<file path="config.mk">
export PLATFORM = asap7
export DESIGN_NAME = trap_sequencer
export DESIGN_NICKNAME = d
export VERILOG_FILES = /design/src/rtl/trap_sequencer.sv
export SDC_FILE = /design/constraint.sdc
export NUM_CORES = 1
export LEC_CHECK = 0
export ABC_AREA = 1
export ABC_CLOCK_PERIOD_IN_PS = 170
export BUFFER_PORTS_ARGS = -buffer_cell BUFx2_ASAP7_75t_R
export CAP_MARGIN = 10
export CELL_PAD_IN_SITES_DETAIL_PLACEMENT = 1
export CELL_PAD_IN_SITES_GLOBAL_PLACEMENT = 2
export CORE_AREA = 1 1 11.9 12.1
export CORNER = BC
export CTS_CLUSTER_SIZE = 8
export DETAILED_ROUTE_END_ITERATION = 8
export DIE_AREA = 0 0 12.9 13.1
export GPL_TIMING_DRIVEN = 0
export PLACE_DENSITY = 0.8
export SLEW_MARGIN = 20
export SYNTH_ARGS = -nofsm -noshare
export SYNTH_HDL_FRONTEND = slang
export SYNTH_SLANG_ARGS = --single-unit
</file>
<file path="constraint.sdc">
# times in ps, capacitances in fF
create_clock -name clk -period 170 [get_ports clk]
set_clock_uncertainty 5 [all_clocks]
set_input_delay 17 -clock clk [delete_from_list [all_inputs] [get_ports clk]]
set_output_delay 17 -clock clk [all_outputs]
set_load 2 [all_outputs]
</file>
<file path="src/rtl/trap_sequencer.sv">
// Z80 bus-side trap detector and NMI jump injector for the MegaMapper virtual mode.
// Optional TRAP_WRDATA_EN: capture OUT data into trap_data (otherwise trap_data reads 8'h00).
module trap_sequencer #(
    parameter logic [7:0]  TRAP_LO      = 8'h00,
    parameter logic [7:0]  TRAP_HI      = 8'hFF,
    parameter logic [15:0] NMI_VECTOR   = 16'h0066,
    parameter logic [15:0] HANDLER_ADDR = 16'h0100
) (
    input  logic        clk,
    input  logic        rst,
    input  logic        virtual_mode,
    input  logic        m1_n,
    input  logic        mreq_n,
    input  logic        iorq_n,
    input  logic        rd_n,
    input  logic        wr_n,
    input  logic [15:0] addr,
    input  logic [7:0]  data_in,
    output logic        trap_condition,
    output logic [7:0]  trap_port,
    output logic        trap_dir,
    output logic [7:0]  trap_data,
    output logic        trap_overrun,
    output logic        new_isr,
    output logic        last_isr_jmp,
    output logic        inject_en,
    output logic [7:0]  inject_data
);

    typedef enum logic [2:0] {IDLE, ARMED, OP, LO, HI} state_t;

    state_t      state;
    logic        s_m1_n, s_mreq_n, s_iorq_n, s_rd_n, s_wr_n;
    logic        p_mreq_n, p_iorq_n;
    logic [15:0] s_addr;
    logic        cyc_fetch, cyc_mrd, trap_in_rd;
    logic [7:0]  seq_byte;

    logic        io_start, mem_start, fetch_start, mreq_end, iorq_end;
    logic        fetch_end, mrd_end, in_window, hit, nmi_fetch;
    logic        seq_busy_nxt, mem_rd_now, trap_in_now;
    logic [8:0]  lo_diff, hi_diff;
    logic [7:0]  seq_byte_nxt;

    always_comb begin
        io_start    = !s_iorq_n && p_iorq_n && s_m1_n;
        mem_start   = !s_mreq_n && p_mreq_n && !s_rd_n;
        fetch_start = mem_start && !s_m1_n;
        mreq_end    = s_mreq_n && !p_mreq_n;
        iorq_end    = s_iorq_n && !p_iorq_n;
        fetch_end   = mreq_end && cyc_fetch;
        mrd_end     = mreq_end && cyc_mrd;
        // Borrow bits give the window test without constant-compare warnings at default bounds.
        lo_diff     = {1'b0, s_addr[7:0]} - {1'b0, TRAP_LO};
        hi_diff     = {1'b0, TRAP_HI} - {1'b0, s_addr[7:0]};
        in_window   = !lo_diff[8] && !hi_diff[8];
        hit         = io_start && virtual_mode && in_window;
        nmi_fetch   = (state == ARMED) && fetch_start && (s_addr == NMI_VECTOR);

        seq_busy_nxt = nmi_fetch || (state == OP) || (state == LO) ||
                       ((state == HI) && !mrd_end);
        mem_rd_now   = (mem_start || cyc_fetch || cyc_mrd) && !s_rd_n && !mreq_end;
        trap_in_now  = (hit && !s_rd_n) || (trap_in_rd && !s_rd_n && !iorq_end);

        seq_byte_nxt = seq_byte;
        if (nmi_fetch)
            seq_byte_nxt = 8'hC3;
        else if ((state == OP) && fetch_end)
            seq_byte_nxt = HANDLER_ADDR[7:0];
        else if ((state == LO) && mrd_end)
            seq_byte_nxt = HANDLER_ADDR[15:8];
    end

    always_ff @(posedge clk) begin
        if (rst) begin
            state          <= IDLE;
            s_m1_n         <= 1'b1;
            s_mreq_n       <= 1'b1;
            s_iorq_n       <= 1'b1;
            s_rd_n         <= 1'b1;
            s_wr_n         <= 1'b1;
            p_mreq_n       <= 1'b1;
            p_iorq_n       <= 1'b1;
            s_addr         <= 16'h0000;
            cyc_fetch      <= 1'b0;
            cyc_mrd        <= 1'b0;
            trap_in_rd     <= 1'b0;
            seq_byte       <= 8'h00;
            trap_condition <= 1'b0;
            trap_port      <= 8'h00;
            trap_dir       <= 1'b0;
            trap_overrun   <= 1'b0;
            new_isr        <= 1'b0;
            last_isr_jmp   <= 1'b0;
            inject_en      <= 1'b0;
            inject_data    <= 8'h00;
        end else begin
            s_m1_n       <= m1_n;
            s_mreq_n     <= mreq_n;
            s_iorq_n     <= iorq_n;
            s_rd_n       <= rd_n;
            s_wr_n       <= wr_n;
            p_mreq_n     <= s_mreq_n;
            p_iorq_n     <= s_iorq_n;
            s_addr       <= addr;
            new_isr      <= 1'b0;
            last_isr_jmp <= 1'b0;

            if (mem_start) begin
                cyc_fetch <= !s_m1_n;
                cyc_mrd   <= s_m1_n;
            end else if (mreq_end) begin
                cyc_fetch <= 1'b0;
                cyc_mrd   <= 1'b0;
            end

            if (hit && !s_rd_n)
                trap_in_rd <= 1'b1;
            else if (iorq_end)
                trap_in_rd <= 1'b0;

            seq_byte    <= seq_byte_nxt;
            // A trapped IN overrides the jump byte only for the duration of that read.
            inject_en   <= trap_in_now || (mem_rd_now && seq_busy_nxt);
            inject_data <= trap_in_now ? 8'hFF : seq_byte_nxt;

            // Covers completion and hit in the same cycle: HI is not IDLE, so the hit drops.
            if (hit && (state != IDLE))
                trap_overrun <= 1'b1;

            case (state)
                IDLE: begin
                    if (hit) begin
                        trap_port      <= s_addr[7:0];
                        trap_dir       <= !s_wr_n;
                        trap_condition <= 1'b1;
                        state          <= ARMED;
                    end
                end
                ARMED: begin
                    if (nmi_fetch) begin
                        new_isr <= 1'b1;
                        state   <= OP;
                    end
                end
                OP: begin
                    if (fetch_end)
                        state <= LO;
                end
                LO: begin
                    if (mrd_end)
                        state <= HI;
                end
                HI: begin
                    if (mrd_end) begin
                        last_isr_jmp   <= 1'b1;
                        trap_condition <= 1'b0;
                        state          <= IDLE;
                    end
                end
                default: state <= IDLE;
            endcase
        end
    end

`ifdef TRAP_WRDATA_EN
    logic [7:0] s_data;

    always_ff @(posedge clk) begin
        if (rst) begin
            s_data    <= 8'h00;
            trap_data <= 8'h00;
        end else begin
            s_data <= data_in;
            if ((state == IDLE) && hit && !s_wr_n)
                trap_data <= s_data;
        end
    end
`else
    logic unused_data;
    assign unused_data = ^data_in;
    assign trap_data   = 8'h00;
`endif

endmodule

</file>
==> results of run 1 <==
## timing repair
action / CTS / global route
pin swaps: 9 / 11
hold buffers: 58 / 2
gates resized for setup: 11 / 5
setup buffers: 10 / 11
endpoints found under the setup margin: 27 / 20
hold endpoints to repair: 21 / 2
## critical path, delay by kind of cell, from the launching register on
| kind | cells | cell delay [ps] |
|---|---|---|
| and+or+nand+nor | 5 | 60 |
| buffers and inverters | 3 | 43 |
| DFF | 1 | 39 |
| AOI/OAI and AO/OA | 1 | 11 |
## per-layer routing
metal | GRT usage | part of all wire | vias to the layer above
M7 | 0 | 0 | -
M3 | 0.116 | 0.50 | 76
M2 | 0.109 | 0.39 | 1376
M4 | 0.0201 | 0.046 | 44
M1 | - | - | 1124
M6 | 0 | 0 | 0
M5 | 0.0355 | 0.063 | 0
## power groups by stage
stage                     Clock (mW)  Sequential (mW)  Combinational [mW]
after floorplan                    0            0.569               0.105
after global placement             0            0.570               0.131
after detailed placement           0            0.570               0.132
after CTS                      0.445            0.552               0.179
after global routing           0.467            0.552               0.196
final                          0.439            0.552               0.187
## cell type report
class | instances | area (sq um)
Inverter | 52 | 2.43
Clock inverter | 3 | 0.219
Multi-Input combinational cell | 152 | 16.4
Sequential cell | 59 | 17.2
Buffer | 19 | 1.74
Tie cell | 8 | 0.350
Fill cell | 781 | 65.1
Timing Repair Buffer | 126 | 9.78
Clock buffer | 12 | 1.59
Tap cell | 80 | 2.33
## cell usage in the layout (no fill, tap or decap), types with 8 or more instances in the layout
cell / instances
NOR2x1: 24
TIELOx1: 8
NAND2x1: 32
OA211x2: 9
BUFx6f: 9
OAI21x1: 12
BUFx3: 17
BUFx2: 118
AND2x2: 23
INVx1: 47
DFFHQNx1: 59
BUFx4: 9
## flip-flops by register name, summed over array words and instances, names as in the netlist
| register | flops |
|---|---|
| p_iorq_n | 1 |
| trap_in_rd | 1 |
| s_mreq_n | 1 |
| cyc_fetch | 1 |
| inject_en | 1 |
| new_isr | 1 |
| s_rd_n | 1 |
| cyc_mrd | 1 |
| p_mreq_n | 1 |
| trap_overrun | 1 |
| s_m1_n | 1 |
| s_wr_n | 1 |
| last_isr_jmp | 1 |
| trap_port | 8 |
| state | 3 |
| s_iorq_n | 1 |
| trap_condition | 1 |
| seq_byte | 8 |
| trap_dir | 1 |
| s_addr | 16 |
| inject_data | 8 |
## worst min path at each step
| stage | end | cells after the start |
|---|---|---|
| after floorplan | s_addr[0] | 1 |
| after global routing | s_m1_n | 4 |
| after CTS | trap_condition | 3 |
| after detailed placement | s_addr[13] | 2 |
| after global placement | s_addr[3] | 2 |
| final | trap_condition | 3 |
## stage by stage
| step | TNS [ps] | worst slack [ps] | instances | area, sq um |
|---|---|---|---|---|
| floorplan | 0 | 0.122 | 290 | 37.3 |
| global placement | -230 | -14.5 | 415 | 42.9 |
| detailed placement | -259 | -16.3 | 415 | 42.9 |
| CTS | -0.573 | -0.573 | 498 | 50.6 |
| global route | -76.7 | -6.95 | 511 | 52.1 |
| finish | -2.20 | -1.05 | 511 | 52.1 |
## logic make-up after synthesis
kind of cell           Yosys count  share of synthesized area
other                            1                    0.00118
and+or+nand+nor                117                      0.313
AOI/OAI and AO/OA               35                      0.108
buffers and inverters           71                      0.112
DFF                             59                      0.465
==> run metrics, run 1 <==
worst r2r dst=inject_data[1]; clk buf depth=2; Clock Tree Root=BUFx4; I/O pins=between 60 and 70; largest net degree at the start of global routing=11; CTS tree=built; Clk pwr share=0.372; Clock Latency Late Sink=46 ps; status=finished, violations left; DR WL M4=33 um; Netlist cell types=31; worst setup slack after layout=-1.05 ps; Die X-Extent=12.9 um; Initial Util=0.315; worst setup path end=inject_data[1]; failing checks=negative setup slack; WL M2=between 200 and 300 um; global-route wire length before repair=1170 um; final count of negative-setup-slack endpoints=3; htree depth=3; via/cell ratio=approximately 5.1; GRT overflow=0; synth top area cells=DFFHQNx1, NAND2x1, NOR2x1; Max stage delay on crit path=between 30 and 40 ps; f_max=5.85 GHz; routed wl M3=~360 um; Worst Max-Slew Pin Slew=40.9 ps; post-synthesis sequential area ratio=0.465; Tcrit/Tclk final=1.01; Power Density=22600 mW/mm^2; RD Place Congestion=0.540; Synth Warn #=1; Area Growth Syn to Fin=40.9%; Layout Utilization=0.444; Tot Pwr=1.18 mW; final wirelength=719 um; core footprint=117 sq um; critical path arrival=202 ps; CP max FO=5; top-count cell post-synth=DFFHQNx1; DRC Markers=0; initial drt markers=58; Via Count=approximately 2600; final slew viol count=0; combinational power share=0.159; Final Hold Viols=0; total clock sinks=59; post-DR wirelength/cell=1.41 um; row count=40; IO buf count=45; FF-to-FF setup slack=-1 ps; 1st-pass router iterations=2; required time of the critical path=201 ps; Switching Share=0.253; Commonest cells post-synth=DFFHQNx1, INVx1, NAND2x1; hold crit path type=primary input to flop; cts bufs inserted=9; share of cells above drive strength 1=0.522; asr flop ratio synth=0; vias in the first global route=2701; Gate Count Post-Synth=283; CP cell instances=BUFx6f -> INVx5 -> AND3x4 -> NAND2x2 -> NOR2x1 -> NAND2x1 -> INVx2 -> OAI21x1 -> NAND2x1; Pint=0.879 mW; CP max stage cell=DFFHQNx1; worst vdd ir=9.64 mV; Period minus WS final=171 ps; max cap viols=0; post-synth top area share=0.465; antenna diode count=0; critical path class=flop to flop; Mapped Avg Cell Area=0.131 sq um; CP startpoint kind=flop; Synth area leader=DFFHQNx1; most frequent cell on the critical path=NAND2x1; cell count of the worst reg-to-reg path=9; Total GRT Usage=0.0570; Hold Path Origin=rst; switching power=0.298 mW; placed wire-length estimate=490 um; reg2reg start=state[0]; Most used DFF post-synth=DFFHQNx1; Worst Setup SP=state[0]; Worst-path clk slew=about 16 ps; hold slack=2.42 ps; fin nets=459; Die ar.=169 sq um; area of the mapped netlist=37.0 sq um; chip height=~13 um; Leakage=33.9 nW; Max transition margin=0.872; ANT nets after route=0; register bit total from synthesis=59; Reg power frac=0.469; Worst setup EP type=flop; RSZ-0062 raised after global routing=true
Power figures use the tool's default switching activity.
==> run 2, diff against run 1 <==
--- a/config.mk
+++ b/config.mk
@@ -18,6 +18,7 @@
 export DIE_AREA = 0 0 12.9 13.1
 export GPL_TIMING_DRIVEN = 0
 export PLACE_DENSITY = 0.8
+export REMOVE_ABC_BUFFERS = 1
 export SLEW_MARGIN = 20
 export SYNTH_ARGS = -nofsm -noshare
 export SYNTH_HDL_FRONTEND = slang
==> run 2 against run 1 <==
Compared with the run above:
- the run still ends with negative setup slack unresolved
- global-route usage shrank 0.51 points
- final cell count shrank 3.9%
- clock power grew 15%
- non-clock buffer count shrank 21
- register-to-register slack lost 5 ps
==> run metrics, run 2 (synthesis gave the netlist of run 1 again) <==
Tcrit/Tclk final=1.03 (+0.0288); Largest Register=s_addr; Worst-path clk slew=16 ps (about the same); Final Hold Viols=0 (unchanged); Worst Max-Slew Pin Slew=114 ps (+72.8 ps); reg2reg start=state[0]; final wirelength=666 um (-7.4%); ANT nets after route=0 (unchanged); vias in the first global route=2694 (-0.26%); commonest cells after routing, fill and taps aside=BUFx2, DFFHQNx1, INVx1; Initial Util=0.315 (unchanged); core footprint=117 sq um (unchanged); max reg flops=16 (unchanged); largest net degree at the start of global routing=40 (+29); placed wire-length estimate=437 um (-11%); cts bufs inserted=9 (unchanged); RSZ-0062 raised after global routing=true; worst setup slack after layout=-5.94 ps (-4.89 ps); share of cells above drive strength 1=0.494 (-0.0281); global-route wire length before repair=1120 um (-4.6%); clk buf depth=2 (unchanged); chip height=13.1 um (unchanged); post-DR wirelength/cell=1.36 um (-3.6%); final count of negative-setup-slack endpoints=23 (+20); antenna diode count=0 (unchanged); max cap viols=0 (unchanged); Die ar.=169 sq um (unchanged); initial drt markers=40 (-31%); row count=40 (unchanged); Max transition margin=0.645 (-0.227); DRC Markers=0 (unchanged); Worst setup EP type=flop; failing checks=negative setup slack; CP startpoint kind=flop; Clock Tree Root=BUFx4; Total GRT Usage=0.0520 (-0.00508); RD Place Congestion=0.545 (+0.80%); WHS Path Cells=4 (+1); setup TNS=-57.7 ps (-55.5 ps); status=finished, violations left; most common cell after layout, fill and taps aside=BUFx2; Period minus WS final=176 ps (+4.89 ps); Hold Path Origin=addr[4]; final slew viol count=0 (unchanged); Leakage=32.4 nW (-4.3%); total clock sinks=59 (unchanged); critical path class=flop to flop; f_max=5.68 GHz (-2.8%); Via Count=2475 (-5.5%); hold crit path type=primary input to flop; Die X-Extent=12.9 um (unchanged); Worst Hold End=s_addr[4]; worst r2r dst=state[1]; htree depth=3 (unchanged); cell count of the worst reg-to-reg path=9 (unchanged); fin nets=438 (-4.6%); FF-to-FF setup slack=-6 ps (-5 ps); required time of the critical path=202 ps (+2 ps); critical path arrival=208 ps (+7 ps); worst vdd ir=6.30 mV (-35%); Area Growth Syn to Fin=35.8%; via/cell ratio=5.04 (-1.7%); I/O pins=62 (unchanged); GRT overflow=0 (unchanged); 1st-pass router iterations=3 (+1); Clock Latency Late Sink=45 ps (about the same); Power Density=24500 mW/mm^2 (+8.4%); CP max FO=4 (-1); CTS tree=built; IO buf count=45 (unchanged); hold slack=1.78 ps (-0.639 ps)
[run 2: cell types whose count changed in the layout (fill, tap and decap cells not counted), sizes merged]
cell and delta:
BUF -18, INV -2
[run 2: power breakdown]
part	internal [mW]	leakage, nW	switching, mW
Sequential	0.541	9.59	0.0157
Combinational	0.0910	21.0	0.0782
Clock	0.309	1.81	0.194
[run 2: how the worst max path moves through the flow]
stage	start	endpoint	slack (ps)	cells after the start
CTS	s_iorq_n	inject_data[7]	-6	5
floorplan	state[2]	trap_dir	-21	5
global placement	rst	trap_port[0]	-56	3
global route	state[0]	state[1]	-13	9
finish	state[0]	state[1]	-6	9
detailed placement	rst	trap_port[0]	-56	3
[run 2: layer usage]
layer | vias up | global-route usage | routed length (um)
M1 | 1085 | - | -
M2 | 1267 | 0.0955 | 248
M3 | 85 | 0.110 | 338
M4 | 38 | 0.0225 | 38
M5 | 0 | 0.0273 | 40
M6 | 0 | 0 | 0
M7 | - | 0 | 0
[run 2: cell type report]
cell class,instances,area [sq um]
Clock buffer,15,2.04
Clock inverter,1,0.102
Fill cell,757,67.0
Inverter,52,2.42
Multi-Input combinational cell,152,15.9
Sequential cell,59,17.3
Tap cell,80,2.33
Tie cell,8,0.350
Timing Repair Buffer,124,9.74
[run 2: critical path: stages, from the launching register on]
cell and delay [ps]:
DFFHQNx2 56, INVx4 10, BUFx6f 13, NAND3x2 9
BUFx3 16, NOR2x1 9, NOR2x1 14, NAND3x1 15
OAI21x1 8, NOR2x1 10
[run 2: what timing repair did]
item / 4_1_cts / 5_1_grt
hold buffers: 52 / 7
endpoints found under the hold margin: 25 / 7
pin swaps: 11 / 11
setup endpoints to repair: 29 / 28
gates cloned: 1 / 0
resized for setup: 13 / 3
setup buffers: 16 / 3
[run 2: through the flow]
stage	total power, mW	setup WS [ps]	util	area [sq um]	std cells
2_1_floorplan	0.661	-21.0	-	35.5	271
3_3_place_gp	0.690	-56.5	0.351	41.1	396
3_5_place_dp	0.690	-56.3	0.351	41.1	396
4_1_cts	1.23	-5.82	0.421	49.3	481
5_1_grt	1.27	-13.1	0.428	50.2	491
6_report	1.23	-5.94	0.428	50.2	491
==> run 3, diff against run 2 <==
--- a/config.mk
+++ b/config.mk
@@ -17,6 +17,7 @@
 export DETAILED_ROUTE_END_ITERATION = 8
 export DIE_AREA = 0 0 12.9 13.1
 export GPL_TIMING_DRIVEN = 0
+export HOLD_SLACK_MARGIN = 2.0
 export PLACE_DENSITY = 0.8
 export REMOVE_ABC_BUFFERS = 1
 export SLEW_MARGIN = 20
==> run 3 against run 2 <==
Compared with the run above:
- the flow still finishes with violations (negative setup slack)
- flip-flop and latch count did not move
- clock power is essentially flat
- total power increased by 0.34%
- die area unchanged
- sequential share of layout area fell by 0.37 points
- setup slack lost 0.95 ps
- final area increased by 1.1%
- register-to-register slack about the same
- first-iteration DRC count is 7.5% lower
- clock-buffer cell count stayed put
- sequential power about the same
- worst hold slack better by 4.4 ps
- critical path type unchanged
- critical endpoint unchanged
- largest cell class unchanged
- largest power group unchanged
==> run metrics, run 3 (synthesis gave the netlist of run 1 again) <==
status=finished, violations left; failing checks=negative setup slack; Total GRT Usage=0.0549 (+0.00294); Largest Register=s_addr; CP max FO=4 (unchanged); final slew viol count=0 (unchanged); chip height=13.1 um (unchanged); Layout Utilization=0.433 (+0.00460); Period minus WS final=177 ps (+0.948 ps); row count=40 (unchanged); hold slack=6.19 ps (+4.42 ps); share of cells above drive strength 1=0.505 (+0.0109); f_max=5.65 GHz (-0.54%); I/O pins=62 (unchanged); Area Growth Syn to Fin=37.2%; htree depth=3 (unchanged); vias in the first global route=2758 (+2.4%); Initial Util=0.315 (unchanged); max cap viols=0 (unchanged); core footprint=117 sq um (unchanged); Worst setup EP type=flop; worst vdd ir=6.33 mV (+0.45%); worst setup slack after layout=-6.89 ps (-0.948 ps); 1st-pass router iterations=3 (unchanged); CP max stage cell=DFFHQNx2; required time of the critical path=202 ps (about the same); ANT nets after route=0 (unchanged); CP cell instances=INVx4 -> BUFx6f -> NAND3x2 -> BUFx3 -> NOR2x1 -> NOR2x1 -> NAND3x1 -> OAI21x1 -> NOR2x1; commonest cells after routing, fill and taps aside=BUFx2, DFFHQNx1, INVx1; Final Hold Viols=0 (unchanged); antenna diode count=0 (unchanged); RSZ-0062 raised after global routing=true; worst r2r dst=state[1]; Worst Max-Slew Pin Slew=114 ps (+0.415 ps); cell count of the worst reg-to-reg path=9 (unchanged); final wirelength=686 um (+3.0%); GR Util M3=0.118 (+0.00869); M4 usage=0.0211 (-0.00142); Power Density=24300 mW/mm^2 (-0.73%); Via Count=2523 (+1.9%); most used routing layer=M3; critical path arrival=209 ps (about the same); filler instances=763 (+0.79%); worst setup path end=state[1]; critical path class=flop to flop; CTS tree=built; most frequent cell on the critical path=NOR2x1; Tcrit/Tclk final=1.04 (+0.00557); max reg flops=16 (unchanged); final count of negative-setup-slack endpoints=24 (+4.3%); initial drt markers=37 (-7.5%); DRC Markers=0 (unchanged); clk buf depth=2 (unchanged); Max transition margin=0.644 (-0.00130); FF-to-FF setup slack=-7 ps (about the same); Leakage=32.9 nW (+1.4%); Max stage delay on crit path=56 ps (about the same); largest net degree at the start of global routing=40 (unchanged); RD Place Congestion=0.545 (unchanged); Worst Setup SP=state[0]; Clock Latency Late Sink=46 ps (about the same); Die X-Extent=12.9 um (unchanged); Worst-path clk slew=16 ps (about the same); via/cell ratio=5.07 (+0.51%); post-DR wirelength/cell=1.38 um (+1.6%); fin nets=445 (+1.6%); placed instance area=41.1 sq um (unchanged); GRT M2 Usage=0.102 (+0.00628); IO buf count=45 (unchanged); Die ar.=169 sq um (unchanged); Tot Pwr=1.23 mW (+0.34%); reg2reg start=state[0]; cts bufs inserted=9 (unchanged); Clock Tree Root=BUFx4; GRT overflow=0 (unchanged); CP startpoint kind=flop; placed wire-length estimate=437 um (unchanged); WHS Path Cells=3 (-1); hold crit path type=primary input to flop; most common cell after layout, fill and taps aside=BUFx2; total clock sinks=59 (unchanged); global-route wire length before repair=1170 um (+4.6%); final instance area=50.7 sq um (+1.1%)
## run 3: cell types whose count changed in the layout (fill, tap and decap cells not counted), sizes merged
cell and delta:
BUF +7
## run 3: per-layer routing
layer | wire, um | vias up | part of all wire
M3 | 359 | 86 | 0.52
M4 | 35 | 38 | 0.051
M6 | 0 | 0 | 0
M7 | 0 | - | 0
M5 | 40 | 0 | 0.058
M2 | 251 | 1300 | 0.37
M1 | - | 1099 | -
## run 3: cell type report
cell class,count,area [sq um],area share
clock buffer,15,2.04,0.0402
tap,80,2.33,0.0460
sequential,59,17.3,0.340
multi-input combinational,152,15.9,0.314
inverter,52,2.43,0.0480
clock inverter,1,0.102,0.00201
tie,8,0.350,0.00690
timing repair buffer,131,10.3,0.202
## run 3: what timing repair did
item,CTS,global route
hold buffers,65,0
hold endpoints to repair,25,0
gates resized for setup,13,4
pin swaps,11,10
setup buffers,16,4
gates cloned,1,0
endpoints found under the setup margin,29,28
## run 3: worst min path at each step
stage / startpoint / end
floorplan: rst / inject_data[0]
global placement: addr[5] / s_addr[5]
detailed placement: addr[2] / s_addr[2]
CTS: rst / s_wr_n
global route: rst / s_wr_n
finish: rst / trap_condition
## run 3: critical path: cells and delay by family, from the launching register on
family,cells,cell delay (ps)
buffers and inverters,3,39
flip-flops,1,56
AND/OR/NAND/NOR,5,58
AO/OA/AOI/OAI,1,8
## run 3: power by group
part	switching, mW	total (mW)	internal, mW
combinational	0.0791	0.172	0.0933
sequential	0.0157	0.557	0.541
clock	0.195	0.505	0.309
total	0.290	1.23	0.943
## run 3: through the flow
stage / setup TNS, ps / setup WS [ps] / std cells
after detailed placement: -1862 / -56.3 / 396
final: -70.8 / -6.89 / 498
after floorplan: -445 / -21.0 / 271
after global placement: -1843 / -56.5 / 396
after CTS: -45.4 / -5.82 / 494
after global routing: -229 / -13.6 / 498
